### src/rtl/crypto1_sched.sv
// crypto1_sched: hands the 256 Crypto-1 search subspaces out to NCORES
// search cores one job at a time and tracks completions. The search stops
// on the first key a core reports, or once all 256 jobs have come back
// without a hit.
//
// Ports
//   CLK, RESETn            clock, asynchronous active-low reset
//   START / ABORT          begin a search / cancel and go idle (ABORT wins)
//   BUSY, DONE, FOUND      status; KEY is meaningful when DONE & FOUND
//   KEY[47:0]              recovered key
//   JOBS_DONE[8:0]         subspaces finished without a key (0..256)
//   CORE_RESETn[N-1:0]     per-core reset, high while the core runs a job
//   CORE_EIDX / CORE_OIDX  per-core even/odd subspace index, 4 bits per core
//   CORE_DONE / CORE_VALID per-core completion and key-found flags
//   CORE_KEY[48N-1:0]      per-core key

// One core slot. It holds the core in reset for at least HOLD cycles
// between jobs and keeps the subspace index stable while the job runs.
module crypto1_slot #(
  parameter int HOLD = 2
) (
  input  logic       gclk,
  input  logic       grst_n,
  input  logic       kill_i,    // abort or key found: stop this core now
  input  logic       issue_i,   // start a job on this slot
  input  logic       retire_i,  // job finished without a key
  input  logic [7:0] job_i,
  output logic       run_o,
  output logic       free_o,
  output logic [3:0] eidx_o,
  output logic [3:0] oidx_o
);
  logic       run_q;
  logic [3:0] hold_q, eidx_q, oidx_q;

  always_ff @(posedge gclk or negedge grst_n) begin
    if (!grst_n) begin
      run_q  <= 1'b0;
      hold_q <= '0;
      eidx_q <= '0;
      oidx_q <= '0;
    end else if (kill_i) begin
      run_q  <= 1'b0;
      hold_q <= '0;
    end else if (issue_i) begin
      run_q  <= 1'b1;
      eidx_q <= job_i[7:4];
      oidx_q <= job_i[3:0];
    end else if (retire_i) begin
      run_q  <= 1'b0;
      hold_q <= '0;
    end else if (!run_q && hold_q < 4'(HOLD)) begin
      // count reset cycles, saturating once the slot is usable again
      hold_q <= hold_q + 4'd1;
    end
  end

  assign run_o  = run_q;
  assign free_o = !run_q && (hold_q >= 4'(HOLD));
  assign eidx_o = eidx_q;
  assign oidx_o = oidx_q;
endmodule

module crypto1_sched #(
  parameter int NCORES = 4,
  parameter int HOLD   = 2
) (
  input  logic                   CLK,
  input  logic                   RESETn,
  input  logic                   START,
  input  logic                   ABORT,
  output logic                   BUSY,
  output logic                   DONE,
  output logic                   FOUND,
  output logic [47:0]            KEY,
  output logic [8:0]             JOBS_DONE,
  output logic [NCORES-1:0]      CORE_RESETn,
  output logic [4*NCORES-1:0]    CORE_EIDX,
  output logic [4*NCORES-1:0]    CORE_OIDX,
  input  logic [NCORES-1:0]      CORE_DONE,
  input  logic [NCORES-1:0]      CORE_VALID,
  input  logic [48*NCORES-1:0]   CORE_KEY
);
  typedef enum logic [1:0] {IDLE, DISPATCH, DRAIN, FINISH} state_e;

  state_e              state_q, state_d;
  logic [8:0]          j_q, j_d, jobs_q, jobs_d, ncmp;
  logic                found_q, found_d, done_q, done_d;
  logic [47:0]         key_q, key_d, vkey;
  logic [NCORES-1:0]   run, free, vld, cmp, pick, issue_vec, retire_vec;
  logic                busy, any_vld, issue_en, kill;

  // Flags from slots that are not running are stale and must be ignored.
  assign vld      = CORE_VALID & run;
  assign cmp      = CORE_DONE & ~CORE_VALID & run;
  assign any_vld  = |vld;
  assign busy     = (state_q == DISPATCH) || (state_q == DRAIN);
  assign kill     = ABORT || (busy && any_vld);
  assign issue_en = (state_q == DISPATCH) && !ABORT && !any_vld && (|free);
  assign issue_vec  = issue_en ? pick : '0;
  assign retire_vec = (busy && !ABORT) ? cmp : '0;

  // Lowest-index free slot, lowest-index valid key, completion count.
  always_comb begin
    pick = '0;
    vkey = '0;
    ncmp = '0;
    for (int i = NCORES - 1; i >= 0; i--) begin
      if (free[i]) begin
        pick    = '0;
        pick[i] = 1'b1;
      end
      if (vld[i]) vkey = CORE_KEY[48*i +: 48];
    end
    for (int i = 0; i < NCORES; i++) ncmp = ncmp + 9'(cmp[i]);
  end

  for (genvar g = 0; g < NCORES; g++) begin : g_slot
    crypto1_slot #(.HOLD(HOLD)) u_slot (
      .gclk     (CLK),
      .grst_n   (RESETn),
      .kill_i   (kill),
      .issue_i  (issue_vec[g]),
      .retire_i (retire_vec[g]),
      .job_i    (j_q[7:0]),
      .run_o    (run[g]),
      .free_o   (free[g]),
      .eidx_o   (CORE_EIDX[4*g +: 4]),
      .oidx_o   (CORE_OIDX[4*g +: 4])
    );
  end

  always_comb begin
    state_d = state_q;
    j_d     = j_q;
    jobs_d  = jobs_q;
    found_d = found_q;
    done_d  = done_q;
    key_d   = key_q;
    if (ABORT) begin
      state_d = IDLE;
      found_d = 1'b0;
      done_d  = 1'b0;
    end else begin
      case (state_q)
        IDLE, FINISH: begin
          if (START) begin
            state_d = DISPATCH;
            j_d     = '0;
            jobs_d  = '0;
            found_d = 1'b0;
            done_d  = 1'b0;
          end
        end
        DISPATCH, DRAIN: begin
          jobs_d = jobs_q + ncmp;
          if (any_vld) begin
            key_d   = vkey;
            found_d = 1'b1;
            done_d  = 1'b1;
            state_d = FINISH;
          end else if (state_q == DISPATCH) begin
            if (issue_en) begin
              j_d = j_q + 9'd1;
              if (j_q == 9'd255) state_d = DRAIN;
            end
          end else if (run == '0) begin
            done_d  = 1'b1;
            state_d = FINISH;
          end
        end
        default: state_d = IDLE;
      endcase
    end
  end

  always_ff @(posedge CLK or negedge RESETn) begin
    if (!RESETn) begin
      state_q <= IDLE;
      j_q     <= '0;
      jobs_q  <= '0;
      found_q <= 1'b0;
      done_q  <= 1'b0;
      key_q   <= '0;
    end else begin
      state_q <= state_d;
      j_q     <= j_d;
      jobs_q  <= jobs_d;
      found_q <= found_d;
      done_q  <= done_d;
      key_q   <= key_d;
    end
  end

  assign BUSY        = busy;
  assign DONE        = done_q;
  assign FOUND       = found_q;
  assign KEY         = key_q;
  assign JOBS_DONE   = jobs_q;
  assign CORE_RESETn = run;
endmodule

### config.mk
export PLATFORM = ihp-sg13g2
export DESIGN_NAME = crypto1_sched
export DESIGN_NICKNAME = d
export VERILOG_FILES = /design/src/rtl/crypto1_sched.sv
export SDC_FILE = /design/constraint.sdc
export NUM_CORES = 1
export LEC_CHECK = 0
export BUFFER_PORTS_ARGS = -buffer_cell sg13g2_buf_2
export CAP_MARGIN = 15
export CORE_UTILIZATION = 30
export DETAILED_ROUTE_END_ITERATION = 10
export HOLD_SLACK_MARGIN = 0.12
export PLACE_DENSITY = 0.54
export SLEW_MARGIN = 0
export SYNTH_ARGS = -nofsm -noshare
export SYNTH_HDL_FRONTEND = slang
export SYNTH_HIERARCHICAL = 1
export SYNTH_SLANG_ARGS = --single-unit
### constraint.sdc
create_clock -name CLK -period 1.39 [get_ports CLK]
set_clock_uncertainty 0.1 [all_clocks]
set_input_delay 0.139 -clock CLK [delete_from_list [all_inputs] [get_ports CLK]]
set_output_delay 0.139 -clock CLK [all_outputs]
set_load 0.005 [all_outputs]
==> impl_metrics.xml, run 1 <==
<?xml version="1.0" encoding="UTF-8"?>
<metrics>
  <group name="place">
    <metric name="preCtsSetupSlack" unit="ps">-63.32</metric>
    <metric name="portBuffers" unit="">299</metric>
    <metric name="placed_cells" unit="">1133</metric>
    <metric name="dp_hpwl" unit="um">30170</metric>
    <metric name="routabilityCongestion" unit="">0.5135</metric>
    <metric name="dpl-instance-area" unit="um2">16250</metric>
  </group>
  <group name="cells_and_area">
    <metric name="postLayoutCellArea" unit="um2">21650</metric>
    <metric name="layout-drive-gt1-share" unit="%">37.54</metric>
    <metric name="layoutNonFillerInstCount" unit="">1404</metric>
    <metric name="area.growth.synth_to_final" unit="%">79.67</metric>
    <metric name="num_antenna_cells" unit="">0</metric>
    <metric name="num-nets-final" unit="">1603</metric>
  </group>
  <group name="power">
    <metric name="finalPower" unit="uW">11650</metric>
    <metric name="p_leak" unit="uW">1.324</metric>
    <metric name="power.density" unit="nW/um2">538.0</metric>
    <metric name="vdd.ir_drop.worst" unit="uV">13040</metric>
  </group>
  <group name="worst_setup_path">
    <metric name="critical_path.startpoint_type" unit="">register</metric>
    <metric name="timing_worst_setup_path_type" unit="">reg -&gt; reg</metric>
    <metric name="timing.critical_path.fanout_max" unit="">8</metric>
    <metric name="crit_required" unit="ps">1540</metric>
    <metric name="timing.critical_path.to_type" unit="">register</metric>
    <metric name="data_arrival_at_the_endpoint_of_the_critical_path" unit="ps">1570</metric>
  </group>
  <group name="timing">
    <metric name="worst_slew_margin_rel" unit="%">90.39</metric>
    <metric name="tightest_pin_transition" unit="ps">241.0</metric>
    <metric name="timing.hold.ws" unit="ps">173.9</metric>
    <metric name="final_min_period_over_clock_period" unit="%">102.2</metric>
    <metric name="drv_fanout" unit="">1</metric>
    <metric name="slew_violations" unit="">0</metric>
    <metric name="setup_viols_final" unit="">35</metric>
    <metric name="unrepaired_setup_endpoints_after_global_routing" unit="">true</metric>
    <metric name="timing.final.hold_violations" unit="">0</metric>
    <metric name="fin_crit" unit="ps">1420</metric>
    <metric name="worst_slack" unit="ps">-30.30</metric>
    <metric name="maxClockFrequency" unit="GHz">0.7041</metric>
  </group>
  <group name="min_path">
    <metric name="timing.hold.worst.class" unit="">in -&gt; reg</metric>
  </group>
  <group name="clocking">
    <metric name="cts_tree" unit="">built</metric>
    <metric name="clk_pin_slew_worst_paths" unit="ps">20</metric>
    <metric name="clk_latency" unit="ps">370</metric>
    <metric name="cts_htree_levels" unit="">5</metric>
    <metric name="root_buffer" unit="">sg13g2_buf_8</metric>
    <metric name="cts-root-to-sink-buffers" unit="">3</metric>
    <metric name="cts_sinks" unit="">122</metric>
    <metric name="cts_inserted_buffers" unit="">49</metric>
  </group>
  <group name="detailed_routing">
    <metric name="dr_wl_metal4" unit="um">2860</metric>
    <metric name="drt_iter0_markers" unit="">836</metric>
    <metric name="drc" unit="">0</metric>
    <metric name="via_per_inst" unit="">6.068</metric>
    <metric name="route.layer.metal2.wl" unit="um">22470</metric>
    <metric name="detailedRoute.firstPassIterationCount" unit="">6</metric>
    <metric name="vias" unit="">8519</metric>
    <metric name="wire_length_reported_by_the_detailed_router" unit="um">45240</metric>
    <metric name="final_antenna_net_count" unit="">0</metric>
    <metric name="dr_wl_metal3" unit="um">19900</metric>
    <metric name="wl_per_cell" unit="um">32.22</metric>
  </group>
  <group name="synth">
    <metric name="yosysSeqAreaShare" unit="%">49.60</metric>
    <metric name="ys_ff_latch" unit="">122</metric>
    <metric name="post_synth_main_area_contributors" unit="">sg13g2_dfrbpq_1 (50%), sg13g2_nor2_1 (6.8%), sg13g2_a21o_1 (5.9%), sg13g2_a221oi_1 (5.8%), sg13g2_mux2_1 (5.4%)</metric>
    <metric name="dominantRegCellSynth" unit="">sg13g2_dfrbpq_1</metric>
    <metric name="net_count_after_synthesis" unit="">893</metric>
    <metric name="yosys.area.top_type_share" unit="%">49.60</metric>
    <metric name="synth_area" unit="um2">12050</metric>
    <metric name="netlist-cell-type-count" unit="">36</metric>
    <metric name="yosysTopAreaCell" unit="">sg13g2_dfrbpq_1</metric>
    <metric name="synthesis.instances" unit="">689</metric>
    <metric name="post_synth.cell_area_avg" unit="um2">17.49</metric>
    <metric name="synth.most_common_cell" unit="">sg13g2_dfrbpq_1</metric>
    <metric name="yosysWarnings" unit="">7</metric>
    <metric name="leading_post_synthesis_cells_by_instance_count" unit="">sg13g2_dfrbpq_1 (122), sg13g2_nor2_1 (113), sg13g2_a21o_1 (56)</metric>
  </group>
  <group name="global_route">
    <metric name="global_route_wire_length_before_repair" unit="um">64890</metric>
    <metric name="grt_start_max_net_pins" unit="">17</metric>
    <metric name="globalRoute.totalOverflow" unit="">0</metric>
    <metric name="via_count_of_the_first_global_routing_pass" unit="">8615</metric>
    <metric name="globalRouteTotalUtil" unit="%">10.35</metric>
    <metric name="initial_antenna_violation_count" unit="">0</metric>
  </group>
  <group name="floorplanning">
    <metric name="io_pins" unit="">300</metric>
    <metric name="well_tap_count" unit="">0</metric>
    <metric name="placementRows" unit="">52</metric>
    <metric name="fp.dieH" unit="um">235.4</metric>
    <metric name="initial_core_util" unit="%">30.70</metric>
    <metric name="floorplan.die_area" unit="um2">55420</metric>
    <metric name="floorplan.core_area" unit="um2">39250</metric>
    <metric name="chipWidth" unit="um">235.4</metric>
  </group>
  <group name="outcome">
    <metric name="violations" unit="">fanout limit, setup timing</metric>
    <metric name="run_status" unit="">complete, but fails checks</metric>
  </group>
  <group name="run">
    <metric name="max-cap-violations" unit="">0</metric>
  </group>
</metrics>
==> flip-flops by register name, indices dropped and copies added, names as in the netlist <==
register and cells:
j_q 9, DONE 1, FOUND 1, state_q 2, g_slot.u_slot/run_o 4, g_slot.u_slot/eidx_o 16
g_slot.u_slot/oidx_o 16, KEY 48, JOBS_DONE 9, g_slot.u_slot/hold_q 16
==> final cells by class <==
cell class,instances,area (um2)
Inverter,28,159.7
Multi-Input combinational cell,491,5802
Fill cell,2031,17600
Clock buffer,50,1511
Clock inverter,6,32.66
Timing Repair Buffer,707,8158
Sequential cell,122,5986
==> placed cells by master, fill, tap and decap left out, types with 7 or more instances in the layout <==
| master | netlist | layout |
|---|---|---|
| sg13g2_nor4_2 | 11 | 40 |
| sg13g2_buf_1 | 22 | 120 |
| sg13g2_nand2_2 | 1 | 7 |
| sg13g2_nor3_1 | 15 | 14 |
| sg13g2_a21o_1 | 56 | 55 |
| sg13g2_nor2_2 | 6 | 13 |
| sg13g2_or4_1 | 7 | 7 |
| sg13g2_nor2b_1 | 10 | 9 |
| sg13g2_a22oi_1 | 8 | 8 |
| sg13g2_nor2_1 | 113 | 106 |
| sg13g2_nor4_1 | 41 | 12 |
| sg13g2_buf_4 | 9 | 12 |
| sg13g2_and2_1 | 15 | 14 |
| sg13g2_mux2_1 | 36 | 36 |
| sg13g2_nand2_1 | 29 | 23 |
| sg13g2_nand3_1 | 13 | 13 |
| sg13g2_a21oi_2 | 0 | 7 |
| sg13g2_buf_8 | 1 | 66 |
| sg13g2_o21ai_1 | 30 | 30 |
| sg13g2_a221oi_1 | 48 | 48 |
| sg13g2_buf_16 | 2 | 16 |
| sg13g2_buf_2 | 14 | 348 |
| sg13g2_inv_1 | 27 | 32 |
| sg13g2_nor3_2 | 6 | 7 |
| sg13g2_dlygate4sd3_1 | 0 | 195 |
| sg13g2_dfrbpq_1 | 122 | 117 |
| sg13g2_a21oi_1 | 20 | 13 |
==> path summary, 6_finish.rpt <==
check / from / end / slack (ps) / depth (start not counted)
max: g_slot[2].u_slot/run_o / KEY[25] / -30 / 8
min: CORE_DONE[2] / JOBS_DONE[1] / 170 / 8
max reg2reg: g_slot[2].u_slot/run_o / KEY[25] / -30 / 8
min reg2reg: g_slot[2].u_slot/hold_q[1] / g_slot[2].u_slot/hold_q[1] / 190 / 2
max in group asynchronous: RESETn / g_slot[0].u_slot/eidx_o[1] / 480 / 4
min in group asynchronous: RESETn / g_slot[2].u_slot/oidx_o[0] / 420 / 3
==> report_power, final <==
group / internal, uW / switching, uW / total [uW]
Sequential: 5170 / 108 / 5270
Clock: 3430 / 1350 / 4780
Combinational: 918 / 677 / 1600
Total: 9510 / 2140 / 11600
==> cell families after synthesis <==
| kind of cell | after synthesis | synth area share [%] |
|---|---|---|
| AOI/OAI and AO/OA | 162 | 16.17 |
| DFF | 122 | 49.60 |
| buffers and inverters | 76 | 5.692 |
| muxes | 36 | 5.421 |
| xor gates and xnor gates | 3 | 0.3614 |
| and+or+nand+nor | 290 | 22.75 |
==> what timing repair did <==
action                     4_1_cts  5_1_grt
pin swaps                       21       52
hold buffers                   195        0
setup endpoints to repair       70      110
setup buffers                    8       13
resized for setup               21       65
hold endpoints to repair        78        0
==> metal layers <==
metal   global-route usage, %  vias up  part of all wire, %
Metal1                      -     4060                    -
Metal2                  25.22     4045                   50
Metal3                  16.09      408                   44
Metal4                  1.100        6                  6.3
Metal5                      0        -                0.033
==> metrics by stage <==
step           util, %  setup TNS [ps]
4_1_cts          53.86          -108.5
6_report         55.16          -471.0
5_1_grt          55.16           -4690
3_3_place_gp     41.40          -810.3
3_5_place_dp     41.40           -1537
2_1_floorplan        -               0
==> worst max-delay path, stage by stage (launching register included) <==
cell and delay [ps]:
sg13g2_dfrbpq_1 190, sg13g2_and2_1 130, sg13g2_nor2_2 100, sg13g2_buf_4 160, sg13g2_buf_8 110, sg13g2_buf_1 100
sg13g2_a221oi_1 130, sg13g2_nor4_2 190, sg13g2_a21o_1 110
No activity file was read; power rests on OpenSTA's default activity.
==> inputs of run 2 (changes only) <==
--- a/config.mk
+++ b/config.mk
@@ -10,7 +10,6 @@
 export CORE_UTILIZATION = 30
 export DETAILED_ROUTE_END_ITERATION = 10
 export HOLD_SLACK_MARGIN = 0.12
-export PLACE_DENSITY = 0.54
 export SLEW_MARGIN = 0
 export SYNTH_ARGS = -nofsm -noshare
 export SYNTH_HDL_FRONTEND = slang
==> run 2 against run 1 <==
Effect of this change:
- the run still ends with fanout limit, setup timing unresolved
- final cell count is the same
- worst setup slack got worse by 67 ps
- sequential share of layout area shrank 0.35 points
- non-clock buffer count is the same
- flip-flop and latch count unchanged
- clock power is 1% higher
- first-iteration DRC count rose by 37%
- via count grew 4.7%
- routed wire length rose by 8.2%
- critical path depth increased by 2
- highest routed layer unchanged
==> impl_metrics.xml, run 2 (same netlist as run 1, synthesis figures left out) <==
<?xml version="1.0" encoding="UTF-8"?>
<metrics>
  <group name="outcome">
    <metric name="run_status" unit="">complete, but fails checks</metric>
    <metric name="violations" unit="">fanout limit, setup timing</metric>
  </group>
  <group name="clocking">
    <metric name="cts_tree" unit="">built</metric>
    <metric name="cts-root-to-sink-buffers" unit="">3</metric>
    <metric name="clk_pin_slew_worst_paths" unit="ps">20</metric>
    <metric name="root_buffer" unit="">sg13g2_buf_8</metric>
    <metric name="cts_sinks" unit="">122</metric>
    <metric name="clk_latency" unit="ps">370</metric>
    <metric name="cts_inserted_buffers" unit="">49</metric>
    <metric name="cts_htree_levels" unit="">5</metric>
  </group>
  <group name="min_path">
    <metric name="hold-path-endpoint" unit="">g_slot[0].u_slot/hold_q[1]</metric>
    <metric name="hold_path.startpoint" unit="">g_slot[0].u_slot/hold_q[1]</metric>
    <metric name="hold_path_depth" unit="">2</metric>
    <metric name="timing.hold.worst.class" unit="">reg -&gt; reg</metric>
  </group>
  <group name="power">
    <metric name="p_leak" unit="uW">1.323</metric>
    <metric name="power.density" unit="nW/um2">536.2</metric>
    <metric name="vdd.ir_drop.worst" unit="uV">7703</metric>
    <metric name="finalPower" unit="uW">11760</metric>
  </group>
  <group name="timing">
    <metric name="worst_slew_margin_rel" unit="%">88.15</metric>
    <metric name="worst_slack" unit="ps">-97.54</metric>
    <metric name="fin_crit" unit="ps">1488</metric>
    <metric name="setup_viols_final" unit="">17</metric>
    <metric name="unrepaired_setup_endpoints_after_global_routing" unit="">true</metric>
    <metric name="drv_fanout" unit="">1</metric>
    <metric name="timing.final.hold_violations" unit="">0</metric>
    <metric name="tightest_pin_transition" unit="ps">297.2</metric>
    <metric name="final_min_period_over_clock_period" unit="%">107.0</metric>
    <metric name="maxClockFrequency" unit="GHz">0.6722</metric>
    <metric name="slew_violations" unit="">0</metric>
  </group>
  <group name="worst_setup_path">
    <metric name="crit_start" unit="">g_slot[0].u_slot/run_o</metric>
    <metric name="reg2reg_to" unit="">JOBS_DONE[4]</metric>
    <metric name="timing.critical_path.to_type" unit="">register</metric>
    <metric name="timing.critical_path.fanout_max" unit="">5</metric>
    <metric name="reg2regPathDepth" unit="">10</metric>
    <metric name="critical_path.startpoint_type" unit="">register</metric>
    <metric name="timing_worst_setup_path_type" unit="">reg -&gt; reg</metric>
    <metric name="timing.rr.start" unit="">g_slot[0].u_slot/run_o</metric>
    <metric name="worst-r2r-setup-slack" unit="ps">-100</metric>
    <metric name="crit_required" unit="ps">1530</metric>
    <metric name="data_arrival_at_the_endpoint_of_the_critical_path" unit="ps">1620</metric>
  </group>
  <group name="cells_and_area">
    <metric name="final_cell_mix" unit="">sg13g2_buf_2 (342), sg13g2_dlygate4sd3_1 (195), sg13g2_buf_1 (119)</metric>
    <metric name="largest_register_ffs" unit="">48</metric>
    <metric name="layout-drive-gt1-share" unit="%">38.68</metric>
    <metric name="num-nets-final" unit="">1603</metric>
    <metric name="layout.cells.most_common" unit="">sg13g2_buf_2</metric>
    <metric name="num_antenna_cells" unit="">0</metric>
    <metric name="area.growth.synth_to_final" unit="%">81.99</metric>
    <metric name="finish.utilization" unit="%">55.87</metric>
    <metric name="postLayoutCellArea" unit="um2">21930</metric>
  </group>
  <group name="detailed_routing">
    <metric name="wl_per_cell" unit="um">34.88</metric>
    <metric name="vias" unit="">8919</metric>
    <metric name="via_per_inst" unit="">6.353</metric>
    <metric name="drc" unit="">0</metric>
    <metric name="drt_iter0_markers" unit="">1145</metric>
    <metric name="wire_length_reported_by_the_detailed_router" unit="um">48980</metric>
    <metric name="final_antenna_net_count" unit="">0</metric>
    <metric name="detailedRoute.firstPassIterationCount" unit="">5</metric>
  </group>
  <group name="floorplanning">
    <metric name="initial_core_util" unit="%">30.70</metric>
    <metric name="io_pins" unit="">300</metric>
    <metric name="placementRows" unit="">52</metric>
    <metric name="chipWidth" unit="um">235.4</metric>
    <metric name="well_tap_count" unit="">0</metric>
    <metric name="fp.dieH" unit="um">235.4</metric>
    <metric name="floorplan.core_area" unit="um2">39250</metric>
    <metric name="floorplan.die_area" unit="um2">55420</metric>
  </group>
  <group name="global_route">
    <metric name="grt_start_max_net_pins" unit="">17</metric>
    <metric name="global_route_wire_length_before_repair" unit="um">66400</metric>
    <metric name="via_count_of_the_first_global_routing_pass" unit="">8521</metric>
    <metric name="globalRoute.totalOverflow" unit="">0</metric>
    <metric name="initial_antenna_violation_count" unit="">0</metric>
    <metric name="globalRouteTotalUtil" unit="%">10.73</metric>
  </group>
  <group name="place">
    <metric name="dp_hpwl" unit="um">30140</metric>
    <metric name="preCtsSetupSlack" unit="ps">-117.9</metric>
    <metric name="portBuffers" unit="">299</metric>
    <metric name="routabilityCongestion" unit="">0.5162</metric>
    <metric name="dpl-instance-area" unit="um2">16200</metric>
  </group>
  <group name="run">
    <metric name="max-cap-violations" unit="">0</metric>
  </group>
</metrics>
==> run 2: cell types whose count changed in the layout (fill, tap and decap cells not counted), moves of 2 or more <==
cell | before | now
sg13g2_buf_2 | 348 | 342
sg13g2_nand2b_1 | 3 | 1
sg13g2_buf_16 | 16 | 22
sg13g2_nor2_1 | 106 | 100
sg13g2_nand2b_2 | 0 | 2
sg13g2_nor2_2 | 13 | 19
sg13g2_inv_1 | 32 | 29
sg13g2_inv_2 | 1 | 5
==> run 2: worst max path at each step <==
stage                            endpoint  slack [ps]
2_1_floorplan  g_slot[1].u_slot/hold_q[0]           1
3_3_place_gp                       KEY[5]        -110
3_5_place_dp                 JOBS_DONE[2]        -120
4_1_cts                      JOBS_DONE[2]         -70
5_1_grt                      JOBS_DONE[2]        -220
6_report                     JOBS_DONE[4]        -100
==> run 2: metal layers <==
| metal | global-route usage (%) | vias up | wire length, um |
|---|---|---|---|
| Metal3 | 14.79 | 627 | 18570 |
| Metal4 | 2.569 | 6 | 5477 |
| Metal1 | - | 4049 | - |
| Metal2 | 27.10 | 4237 | 24910 |
| Metal5 | 0 | - | 13 |
==> run 2: repair_timing <==
item,CTS,global route
setup buffers,5,31
gates resized for setup,19,91
pin swaps,19,60
hold endpoints to repair,62,0
setup endpoints to repair,56,108
hold buffers,195,0
==> run 2: area by class of cell <==
type	count	area, um2
Fill cell	1965	17320
Timing Repair Buffer	707	8392
Sequential cell	122	5986
Multi-Input combinational cell	491	5846
Clock buffer	50	1511
Inverter	28	161.5
Clock inverter	6	32.66
==> run 2: worst max-delay path, stage by stage (launching register included) <==
cell,delay (ps)
sg13g2_dfrbpq_2,190
sg13g2_nand3b_1,140
sg13g2_buf_2,130
sg13g2_nor3_2,110
sg13g2_a21oi_2,90
sg13g2_nor3_2,120
sg13g2_o21ai_1,100
sg13g2_buf_2,110
sg13g2_buf_4,80
sg13g2_or4_1,160
sg13g2_o21ai_1,40
==> run 2: through the flow <==
stage	hold WS, ps	instances	setup TNS (ps)
after floorplan	136.0	689	0
after global placement	184.1	1118	-1606
after detailed placement	188.8	1118	-2801
after CTS	196.8	1374	-181.1
after global routing	213.3	1404	-5514
final	195.3	1404	-529.5
==> run 2: power breakdown <==
group	internal, uW	total [uW]	switching, uW
clock	3430	4840	1410
sequential	5160	5270	107
combinational	932	1650	719
total	9520	11800	2230
